$ cat config.mk
export PLATFORM = ihp-sg13g2
export DESIGN_NAME = muldiv_unit_flat
export DESIGN_NICKNAME = d
export VERILOG_FILES = /design/src/rtl/muldiv_pkg.sv /design/src/rtl/muldiv_if.sv /design/src/rtl/muldiv_step.sv /design/src/rtl/muldiv_unit.sv /design/src/flat_wrapper.sv
export SDC_FILE = /design/constraint.sdc
export NUM_CORES = 1
export LEC_CHECK = 0
export BUFFER_PORTS_ARGS = -buffer_cell sg13g2_buf_2
export CORE_MARGIN = 24
export CORE_UTILIZATION = 35
export DETAILED_ROUTE_END_ITERATION = 8
export SLEW_MARGIN = 20
export SYNTH_ARGS = -nofsm -noshare
export SYNTH_HDL_FRONTEND = slang
export SYNTH_SLANG_ARGS = --single-unit
$ cat constraint.sdc
create_clock -name clk -period 4.55 [get_ports clk]
set_clock_uncertainty 0.05 [all_clocks]
set_input_delay 1.365 -clock clk [delete_from_list [all_inputs] [get_ports clk]]
set_output_delay 1.365 -clock clk [all_outputs]
set_load 0.005 [all_outputs]
$ cat src/rtl/muldiv_pkg.sv
// muldiv_pkg: shared definitions for the iterative multiply/divide unit.
//   - op_e     : operation encodings driven by the control unit
//   - state_e  : sequencer states (IDLE, CALC, FIX)
//   - WIDTH_DEFAULT : default operand width; lo/hi are each this wide
//   - op_is_div / op_is_signed : op decode helpers
package muldiv_pkg;

    localparam int WIDTH_DEFAULT = 32;

    typedef enum logic [1:0] {
        OP_MULTU = 2'b00,
        OP_MULT  = 2'b01,
        OP_DIVU  = 2'b10,
        OP_DIV   = 2'b11
    } op_e;

    typedef enum logic [1:0] {
        IDLE = 2'b00,
        CALC = 2'b01,
        FIX  = 2'b10
    } state_e;

    function automatic logic op_is_div(input op_e op);
        return (op == OP_DIVU) || (op == OP_DIV);
    endfunction

    function automatic logic op_is_signed(input op_e op);
        return (op == OP_MULT) || (op == OP_DIV);
    endfunction

endpackage

$ cat src/rtl/muldiv_if.sv
// muldiv_if: request/result bundle between the control unit (master) and
// muldiv_unit (slave).
//   start   : request strobe, sampled only while busy=0
//   op      : 00 multu, 01 mult, 10 divu, 11 div
//   a, b    : multiplicand/dividend and multiplier/divisor
//   busy    : operation in progress
//   done    : one-cycle pulse, lo/hi hold the new result
//   lo, hi  : product low/high, or quotient/remainder
//   divzero : last completed divide had b=0
interface muldiv_if
    import muldiv_pkg::*;
#(
    parameter int WIDTH = WIDTH_DEFAULT
);
    logic             start;
    logic [1:0]       op;
    logic [WIDTH-1:0] a;
    logic [WIDTH-1:0] b;
    logic             busy;
    logic             done;
    logic [WIDTH-1:0] lo;
    logic [WIDTH-1:0] hi;
    logic             divzero;

    modport master (
        output start, op, a, b,
        input  busy, done, lo, hi, divzero
    );

    modport slave (
        input  start, op, a, b,
        output busy, done, lo, hi, divzero
    );
endinterface

$ cat src/rtl/muldiv_step.sv
// muldiv_step: one combinational radix-2 iteration shared by both loops.
//   acc      : in,  2*WIDTH working register
//                   multiply: {partial product, remaining multiplier bits}
//                   divide  : {partial remainder, dividend/quotient bits}
//   operand  : in,  multiplicand magnitude or divisor magnitude
//   div_mode : in,  1 selects a restoring-division step
//   acc_next : out, acc after this iteration
// Build option: MULDIV_DIV_EN adds the divide step; without it div_mode is
// ignored and only the shift-add step exists.
module muldiv_step
    import muldiv_pkg::*;
#(
    parameter int WIDTH = WIDTH_DEFAULT
) (
    input  logic [2*WIDTH-1:0] acc,
    input  logic [WIDTH-1:0]   operand,
    input  logic               div_mode,
    output logic [2*WIDTH-1:0] acc_next
);
    logic [WIDTH:0] sum;
`ifdef MULDIV_DIV_EN
    logic [WIDTH:0] rem_sh;
    logic [WIDTH:0] diff;
`else
    logic unused_div_mode;
    assign unused_div_mode = div_mode;
`endif

    // NOTE: every variable written here gets a default first, so no path
    // leaves one unassigned and no latch is inferred.
    always_comb begin
        sum      = {1'b0, acc[2*WIDTH-1:WIDTH]};
        acc_next = acc;
`ifdef MULDIV_DIV_EN
        // Shift {rem, quot} left by one; the divisor is at most 2^W-1, so
        // bit W of the difference is set exactly when the trial underflows.
        rem_sh = acc[2*WIDTH-1:WIDTH-1];
        diff   = rem_sh - {1'b0, operand};
        if (div_mode) begin
            if (!diff[WIDTH]) begin
                acc_next = {diff[WIDTH-1:0], acc[WIDTH-2:0], 1'b1};
            end else begin
                acc_next = {rem_sh[WIDTH-1:0], acc[WIDTH-2:0], 1'b0};
            end
        end else
`endif
        begin
            // The carry out of the add becomes the new top bit after the shift.
            if (acc[0]) begin
                sum = {1'b0, acc[2*WIDTH-1:WIDTH]} + {1'b0, operand};
            end
            acc_next = {sum, acc[WIDTH-1:1]};
        end
    end

endmodule

$ cat src/rtl/muldiv_unit.sv
// muldiv_unit: iterative multiply/divide unit feeding the lo/hi registers.
//   clk   : rising-edge clock
//   reset : asynchronous, active-high; aborts any operation in flight
//   bus   : muldiv_if.slave (start/op/a/b in; busy/done/lo/hi/divzero out)
// A request runs WIDTH shift-add or restoring-division iterations on the
// operand magnitudes, then a FIX cycle applies signs and writes lo/hi.
// Build option: MULDIV_DIV_EN enables the divider; without it divide ops
// finish in two edges with lo=hi=0 and divzero=0.
module muldiv_unit
    import muldiv_pkg::*;
#(
    parameter int WIDTH = WIDTH_DEFAULT
) (
    input  logic    clk,
    input  logic    reset,
    muldiv_if.slave bus
);
    localparam int            CW   = $clog2(WIDTH);
    localparam logic [CW-1:0] LAST = CW'(WIDTH - 1);
`ifdef MULDIV_DIV_EN
    localparam bit DIV_EN = 1'b1;
`else
    localparam bit DIV_EN = 1'b0;
`endif

    state_e             state_q, state_d;
    logic [CW-1:0]      count_q;
    logic [2*WIDTH-1:0] acc_q, acc_step;
    logic [WIDTH-1:0]   operand_q;
    op_e                op_q;
    logic               neg_a_q, neg_b_q, dz_q;
    logic [WIDTH-1:0]   lo_q, hi_q;
    logic               done_q, divzero_q;

    op_e                op_in;
    logic               in_div, in_neg_a, in_neg_b, in_dz;
    logic [WIDTH-1:0]   mag_a, mag_b;
    logic [2*WIDTH-1:0] prod_fix;
    logic [WIDTH-1:0]   res_lo, res_hi;

    // Request decode: magnitudes are only taken for signed ops.
    always_comb begin
        op_in    = op_e'(bus.op);
        in_div   = op_is_div(op_in);
        in_neg_a = op_is_signed(op_in) & bus.a[WIDTH-1];
        in_neg_b = op_is_signed(op_in) & bus.b[WIDTH-1];
        mag_a    = in_neg_a ? -bus.a : bus.a;
        mag_b    = in_neg_b ? -bus.b : bus.b;
        in_dz    = DIV_EN && in_div && (bus.b == '0);
    end

    muldiv_step #(.WIDTH(WIDTH)) u_step (
        .acc      (acc_q),
        .operand  (operand_q),
        .div_mode (op_is_div(op_q)),
        .acc_next (acc_step)
    );

    // NOTE: state registers use non-blocking assignments so every flop
    // samples pre-edge values regardless of process ordering.
    always_ff @(posedge clk or posedge reset) begin
        if (reset) state_q <= IDLE;
        else       state_q <= state_d;
    end

    always_comb begin
        state_d = state_q;
        case (state_q)
            IDLE: if (bus.start) begin
                // Divides with nothing to iterate (b=0 or divider absent)
                // skip straight to the write-back cycle.
                state_d = (in_div && (in_dz || !DIV_EN)) ? FIX : CALC;
            end
            CALC:    if (count_q == LAST) state_d = FIX;
            FIX:     state_d = IDLE;
            default: state_d = IDLE;
        endcase
    end

    // Sign correction and special cases, consumed only in FIX.
    always_comb begin
        prod_fix = acc_q;
        if (op_q == OP_MULT && (neg_a_q ^ neg_b_q)) prod_fix = -acc_q;
        res_lo = prod_fix[WIDTH-1:0];
        res_hi = prod_fix[2*WIDTH-1:WIDTH];
        if (op_is_div(op_q)) begin
`ifdef MULDIV_DIV_EN
            if (dz_q) begin
                // acc_q was loaded with the raw dividend for this case.
                res_lo = '1;
                res_hi = acc_q[WIDTH-1:0];
            end else begin
                res_lo = (neg_a_q ^ neg_b_q) ? -acc_q[WIDTH-1:0] : acc_q[WIDTH-1:0];
                res_hi = neg_a_q ? -acc_q[2*WIDTH-1:WIDTH] : acc_q[2*WIDTH-1:WIDTH];
            end
`else
            res_lo = '0;
            res_hi = '0;
`endif
        end
    end

    // NOTE: the datapath registers are reset along with the control state so
    // an aborted operation can never leak a partial result.
    always_ff @(posedge clk or posedge reset) begin
        if (reset) begin
            count_q   <= '0;
            acc_q     <= '0;
            operand_q <= '0;
            op_q      <= OP_MULTU;
            neg_a_q   <= 1'b0;
            neg_b_q   <= 1'b0;
            dz_q      <= 1'b0;
            lo_q      <= '0;
            hi_q      <= '0;
            done_q    <= 1'b0;
            divzero_q <= 1'b0;
        end else begin
            done_q <= 1'b0;
            case (state_q)
                IDLE: if (bus.start) begin
                    op_q    <= op_in;
                    neg_a_q <= in_neg_a;
                    neg_b_q <= in_neg_b;
                    dz_q    <= in_dz;
                    count_q <= '0;
                    if (in_div) begin
                        acc_q     <= {{WIDTH{1'b0}}, in_dz ? bus.a : mag_a};
                        operand_q <= mag_b;
                    end else begin
                        acc_q     <= {{WIDTH{1'b0}}, mag_b};
                        operand_q <= mag_a;
                    end
                end
                CALC: begin
                    acc_q   <= acc_step;
                    count_q <= count_q + CW'(1);
                end
                FIX: begin
                    lo_q      <= res_lo;
                    hi_q      <= res_hi;
                    divzero_q <= dz_q;
                    done_q    <= 1'b1;
                end
                default: ;
            endcase
        end
    end

    assign bus.busy    = (state_q != IDLE);
    assign bus.done    = done_q;
    assign bus.lo      = lo_q;
    assign bus.hi      = hi_q;
    assign bus.divzero = divzero_q;

endmodule

$ cat src/flat_wrapper.sv
// flat-port wrapper written by rule: the top's interface ports become plain ports
module muldiv_unit_flat import muldiv_pkg::*;
#(
    parameter int WIDTH = WIDTH_DEFAULT
)
  (clk, reset, bus_start, bus_op, bus_a, bus_b, bus_busy, bus_done, bus_lo, bus_hi, bus_divzero);
  muldiv_if #(.WIDTH(WIDTH)) bus_i ();
  input  logic clk;
  input  logic reset;
  input wire logic [$bits(bus_i.start)-1:0] bus_start;
  input wire logic [$bits(bus_i.op)-1:0] bus_op;
  input wire logic [$bits(bus_i.a)-1:0] bus_a;
  input wire logic [$bits(bus_i.b)-1:0] bus_b;
  output wire logic [$bits(bus_i.busy)-1:0] bus_busy;
  output wire logic [$bits(bus_i.done)-1:0] bus_done;
  output wire logic [$bits(bus_i.lo)-1:0] bus_lo;
  output wire logic [$bits(bus_i.hi)-1:0] bus_hi;
  output wire logic [$bits(bus_i.divzero)-1:0] bus_divzero;
  assign bus_i.start = bus_start;
  assign bus_i.op = bus_op;
  assign bus_i.a = bus_a;
  assign bus_i.b = bus_b;
  assign bus_busy = bus_i.busy;
  assign bus_done = bus_i.done;
  assign bus_lo = bus_i.lo;
  assign bus_hi = bus_i.hi;
  assign bus_divzero = bus_i.divzero;
  muldiv_unit #(.WIDTH(WIDTH)) u_core (.clk(clk), .reset(reset), .bus(bus_i));
endmodule
==> metrics, run 1 <==
placed insts 1593; Least-Margin Pin Slew between 400 and 500 ps; ANT cells 0; drt initial violations about 700; r2r setup slk a little under 800 ps; hold buffer count at CTS 0; Synth cell types 30; Worst Setup End Kind register; Clock Sinks about 170; flop and latch count out of synthesis around 170; first-pass GRT wire length around 73000 µm; Tcrit/Tclk final roughly nine tenths; hold depth 2; most frequent cells in the layout nand2_1, o21ai_1, dfrbpq_1; fin. max-slew vios 0; GRT Residual Overflow 0; CTS max path bufs 3; IO buf count 134; fin cells 1654; Startpoint Class input pin; Synth Cell Area a little over 0.02 mm²; Worst Path Arrival approximately 4300 ps; CTS tree built; Remaining DRCs 0; Final Hold Viols 0; Reg clk slew, reported paths approximately 30 ps; status complete, but fails checks; Reg2Reg Depth 17; # H-tree levels 5; Max rail drop VDD a little over 9 mV; Final #Nets about 1.7k; die boundary height 291 µm; crit path time final 4110 ps; worst setup path class input pin to register; Die W slightly below 300 µm; Final setup viols 0; Root Driver buf_8; Die Area roughly 0.085 mm²; Setup Buffers After CTS 0; most common cell after layout, fill and taps aside nand2_1; DR vias/cell 6.39; core area just under 0.06 mm²; Required @ worst endpoint 4740 ps; Routed wire per std cell between 20 and 30 µm; I/O pin count 136; starting density of the core 35.7%; site row count between 60 and 70; later-pin clock latency in the skew report 370 ps; worst hold slack between 200 and 250 ps; TritonCTS Buffers a little under 50; vias post-DR approximately 11k; top_reg_cell synth dfrbpq_1; Power Density around 310 mW/mm²; Max-cap violations 0; Mean Syn Cell Area around 14 µm²; largest net degree at the start of global routing 17; Filler Cell Count approximately 3.7k; RSZ-0062 raised after global routing no; Area Overhead vs Synth 13.7%; leak pwr 2.26 µW; failing checks max-fanout violations; max-fanout violation count 1; syn nets 1521; gpl congestion around 0.55; worst min path class register to register; number of global-route vias before repair roughly 11k; Synth Instances 1452; initial antenna violation count 0; share of cells above drive strength 1 a little under an eighth; Crit Path Max Fanout 6; warnings from Yosys 1; global-route usage over all layers under 10%; CTS resizes 0; routed wire length 48500 µm; slew margin rel. around 81%; Post-DRT Antenna Nets 0; HPWL after DPL between 30000 and 40000 µm; post-synthesis sequential area ratio between 40% and 50%; drt first pass iters 4; Well Taps 0; fmax 243 MHz
[cells by family (layout without fill, tap and decap cells)]
family | Yosys count | in the layout | share of synthesized area, %
AOI/OAI and AO/OA | 328 | 328 | 15.3
xor gates and xnor gates | 175 | 175 | 12.3
buffers and inverters | 171 | 373 | 5.72
DFF | 172 | 172 | 40.8
muxes | 30 | 30 | 2.63
other | 1 | 1 | 0.0351
and+or+nand+nor | 575 | 575 | 23.3
[where the power goes]
part / internal [µW] / switching (µW) / total (µW)
combinational: 1010 / 1290 / 2300
sequential: 3010 / 470 / 3480
clock: 1050 / 513 / 1570
total: 5070 / 2270 / 7340
[worst max-delay path, stage by stage]
cell      delay, ps
buf_2            90
nor4_2          200
buf_1           140
and4_1          210
nand3b_1        140
or4_1           210
nor4_1          180
nand3_1         240
nor3_1          210
nand2b_1        140
nor3_1          160
nand2b_1        140
nor3_1          170
nand2b_1        150
nor3_1          140
nor2b_1         140
o21ai_1          80
mux2_1          130
o21ai_1          70
[per-stage QoR]
stage	cell area, µm²	setup WS [ps]	TNS, ps	utilization [%]	total power (µW)
after CTS	23500	306	0	40.6	7380
after global routing	23500	136	0	40.6	7800
after detailed placement	21900	-91.1	-327	37.9	5810
after global placement	21900	-0.192	-0.192	37.9	5750
final	23500	438	0	40.6	7340
after floorplan	20700	3.87	0	-	5030
[worst paths after layout]
| check | from | to |
|---|---|---|
| max | bus_a[0] | u_core.operand_q[31] |
| min | u_core.bus.hi[24] | u_core.bus.hi[24] |
| max reg2reg | u_core.acc_q[1] | u_core.bus.hi[31] |
| min reg2reg | u_core.bus.hi[24] | u_core.bus.hi[24] |
| max in group asynchronous | reset | u_core.bus.hi[17] |
| min in group asynchronous | reset | u_core.acc_q[61] |
[synth_stat cells (all sizes together) (21+ instances only)]
master	instances	area, µm²
buf	126	936
a21oi	69	626
nand2b	31	281
inv	45	245
dfrbpq	172	8430
nor3	37	343
mux2	30	544
a221oi	21	305
nand3	24	218
xor2	73	1060
o21ai	213	1930
nor2	130	943
nand2	238	1730
xnor2	102	1480
[layout make-up]
cell class / count / area, µm² / share of cell area [%]
clock buffer: 49 / 1500 / 6.40
clock inverter: 12 / 65.3 / 0.278
inverter: 45 / 245 / 1.04
multi-input combinational: 1108 / 11100 / 47.1
sequential: 172 / 8430 / 35.9
tie: 1 / 7.26 / 0.0309
timing repair buffer: 267 / 2180 / 9.29
[metal layers]
metal   up-vias  GRT usage [%]  routed length, µm
Metal3      269           11.5              20700
Metal5        -              0                 19
Metal4        2          0.192               1680
Metal2     4909           18.8              26100
Metal1     5386              -                  -
[state kept, by name, summed over array words and instances, names as in the netlist]
name              cells
u_core.acc_q         64
u_core.neg_a_q        1
u_core.bus.done       1
u_core.state_q        2
u_core.operand_q     32
u_core.op_q           2
u_core.bus.lo        32
u_core.count_q        5
u_core.bus.hi        32
u_core.neg_b_q        1
No activity file was read; power rests on OpenSTA's default activity.
==> run 2, diff against run 1 <==
- SYNTH_HIERARCHICAL: not set -> 1
==> run 2 against run 1 <==
Compared with the run above:
- the flow still finishes with violations (max-fanout violations)
- first-iteration DRC count grew 18%
- worst hold slack about the same
- sequential power up 2%
- clock-buffer cell count did not move
- critical path type unchanged
==> metrics, run 2 <==
gpl congestion 0.519 (-5.3%); core area 0.0637 mm² (+10%); Worst Path Arrival 3140 ps (-1170 ps); net load switching power 2490 µW (+9.6%); status complete, but fails checks; # H-tree levels 5 (unchanged); worst hold slack 230 ps (-0.178 ps); CTS tree built; Internal 5140 µW (+1.3%); Synth cell types 41 (+37%); fin cells 1835 (+11%); most frequent cells after synthesis dfrbpq_1, o21ai_1, nand2_1; placed insts 1774 (+11%); most frequent cells in the layout dfrbpq_1, o21ai_1, nand2_1; post-synth top area cell dfrbpq_1; final worst slack 1590 ps (+1160 ps); CP peak stage delay 630 ps (+390 ps); part of the power in registers 46.4% (-1.0 points); Die W 303 µm (+4.3%); most common cell after layout, fill and taps aside dfrbpq_1; multi-input logic area 0.0126 mm² (+14%); Setup Buffers After CTS 0 (unchanged); HPWL after DPL 47200 µm (+20%); setup TNS 0 ps (unchanged); most frequent cell after synthesis dfrbpq_1; TritonCTS Buffers 49 (unchanged); Crit Path Max Fanout 8 (+2); clock power share 20.5% (-0.8 points); warnings from Yosys 5 (+4); drt initial violations 828 (+18%); Most flops, register u_core/acc_q; Mean Syn Cell Area 14.0 µm² (-1.6%); Least-Margin Pin Slew 628 ps (+144 ps); Power Density 299 mW/mm² (-4.4%); number of global-route vias before repair 12.2k (+16%); Synth Cell Area 0.0228 mm² (+10%); Post-DRT Antenna Nets 0 (unchanged); worst min path class register to register; Max rail drop VDD 14.7 mV (+58%); IO buf count 134 (unchanged); max-fanout violation count 1 (unchanged); top_reg_cell synth dfrbpq_1; starting density of the core 35.8% (+0.11 points); initial antenna violation count 0 (unchanged); Final setup viols 0 (unchanged); Synth Instances 1631 (+12%); Root Driver buf_8; global-route usage over all layers 7.96% (+0.52 points); failing checks max-fanout violations; CP Buf/Inv Count 1 (-1); Startpoint Class input pin; Metal4 Use GR 0.0413% (-0.15 points); Area Overhead vs Synth 11.8%; Required @ worst endpoint 4740 ps (about the same); slew margin rel. 75.0% (-5.7 points); Remaining DRCs 0 (unchanged); GRT busiest layer Metal2; Filler Cell Count 3991 (+9.1%); slowest CP cell nand4_1; largest net degree at the start of global routing 17 (unchanged); largest family of logic cells by synthesized area simple AND/OR/NAND/NOR gates; post-synthesis sequential area ratio 36.9% (-3.9 points); Max-cap violations 0 (unchanged); Reg2Reg Depth 14 (-3); Die Area 0.0920 mm² (+8.7%); worst setup path class input pin to register; later-pin clock latency in the skew report 380 ps (about the same); hold buffer count at CTS 0 (unchanged); Metal2 usage 17.5% (-1.3 points); hold depth 2 (unchanged); simple logic cell fraction of the synthesized area 26.7% (+3.4 points); Reg clk slew, reported paths 30 ps (about the same); Compound-Gate Fraction of Synth Area 15.6% (+0.32 points); delay-heaviest family, CP simple AND/OR/NAND/NOR gates; RSZ-0062 raised after global routing no; Well Taps 0 (unchanged); leak pwr 2.52 µW (+11%); crit path time final 2960 ps (-1160 ps); die boundary height 303 µm (+4.3%); GRT Residual Overflow 0 (unchanged); fin. max-slew vios 0 (unchanged); Routed wire per std cell 31.2 µm (+6.3%); fmax 338 MHz (+39%); total power 7630 µW (+3.9%); critical-path cell list buf_2 > nor4_2 > nand4_1 > or4_1 > nand2_1 > mux2_1 > nor4_1; area share of the largest cell type after synthesis 36.9% (-3.9 points); Logic pwr share 33.1% (+1.8 points); DR vias/cell 6.71 (+5.0%); vias post-DR 12.3k (+17%); Setup WS pre-CTS 1270 ps (+1360 ps); CTS resizes 0 (unchanged); Reg area 0.00843 mm² (unchanged); share of cells above drive strength 1 11.1% (-0.31 points); Metal3 usage 14.5% (+3.0 points); ANT cells 0 (unchanged); Largest register FFs 64 (unchanged); I/O pin count 136 (unchanged); Tcrit/Tclk final 65.0% (-25 points); area share of xor/xnor cells in the synthesized design 9.41% (-2.9 points); Final Hold Viols 0 (unchanged); routed wire length 57200 µm (+18%); flop and latch count out of synthesis 172 (unchanged); mux share of post-synthesis cell area 3.50% (+0.86 points); Worst Setup End Kind register; synth top area cells dfrbpq_1, xnor2_1, o21ai_1, nand2_1, buf_1; first-pass GRT wire length 86200 µm (+17%); Final #Nets 1894 (+11%); syn nets 1700 (+12%); site row count 66 (+4.8%); Sw Ratio 32.6% (+1.7 points); Clock Sinks 172 (unchanged); CTS max path bufs 3 (unchanged); critical path depth in cells 7 (-12); drt first pass iters 5 (+1)
-- run 2: changes by cell type after synthesis, moves of 14 or more --
cell,previous run,this run
a22oi_1,15,75
and3_1,5,21
inv_1,45,112
mux2_1,30,44
nand2_1,238,156
nor2_1,130,91
xor2_1,73,41
nor4_1,9,31
nand3_1,24,62
nand4_1,19,33
nor3_1,36,79
o21ai_1,213,171
and2_1,19,39
-- run 2: layout make-up --
type,instances,share of cell area [%]
clock buffer,49,5.89
sequential,172,33.0
clock inverter,12,0.256
multi-input combinational,1203,49.3
timing repair buffer,286,9.09
tie,1,0.0284
inverter,112,2.39
-- run 2: worst paths after layout --
check	startpoint	to	slack [ps]
max in group asynchronous	reset	u_core/acc_q[11]	2250
hold reg to reg	u_core/bus.hi[0]	u_core/bus.hi[0]	230
setup reg to reg	u_core/acc_q[32]	u_core/acc_q[61]	2060
min in group asynchronous	reset	u_core/bus.hi[16]	1340
setup / recovery	bus_a[0]	u_core/acc_q[21]	1590
hold / removal	u_core/bus.hi[0]	u_core/bus.hi[0]	230
-- run 2: cell families (layout without fill, tap and decap cells) --
logic type	count (synthesis)	in the layout
buffers and inverters	255	459
multiplexers	44	44
other	1	1
flip-flops	172	172
AND/OR/NAND/NOR	654	654
AO/OA/AOI/OAI	357	357
XOR/XNOR	148	148
-- run 2: metrics by stage --
step / util (%) / instance area (µm²)
CTS: 40.1 / 25500
global route: 40.1 / 25500
finish: 40.1 / 25500
detailed placement: 37.6 / 24000
floorplan: - / 22800
global placement: 37.6 / 24000
-- run 2: layer usage --
metal	share of wire, %	wire [µm]
Metal5	0.040	23
Metal4	3.0	1720
Metal3	51	29100
Metal2	46	26400
-- run 2: power by group through the flow --
stage	clock network, µW	registers [µW]	logic [µW]
floorplan	0	3370	1820
global placement	0	3550	2450
detailed placement	0	3560	2500
CTS	1570	3550	2510
global route	1640	3630	2800
finish	1560	3540	2520
-- run 2: tightest hold or removal path: stages, from the launching register on --
cell,delay (ps)
dfrbpq_1,170
nand2_1,40
o21ai_1,40
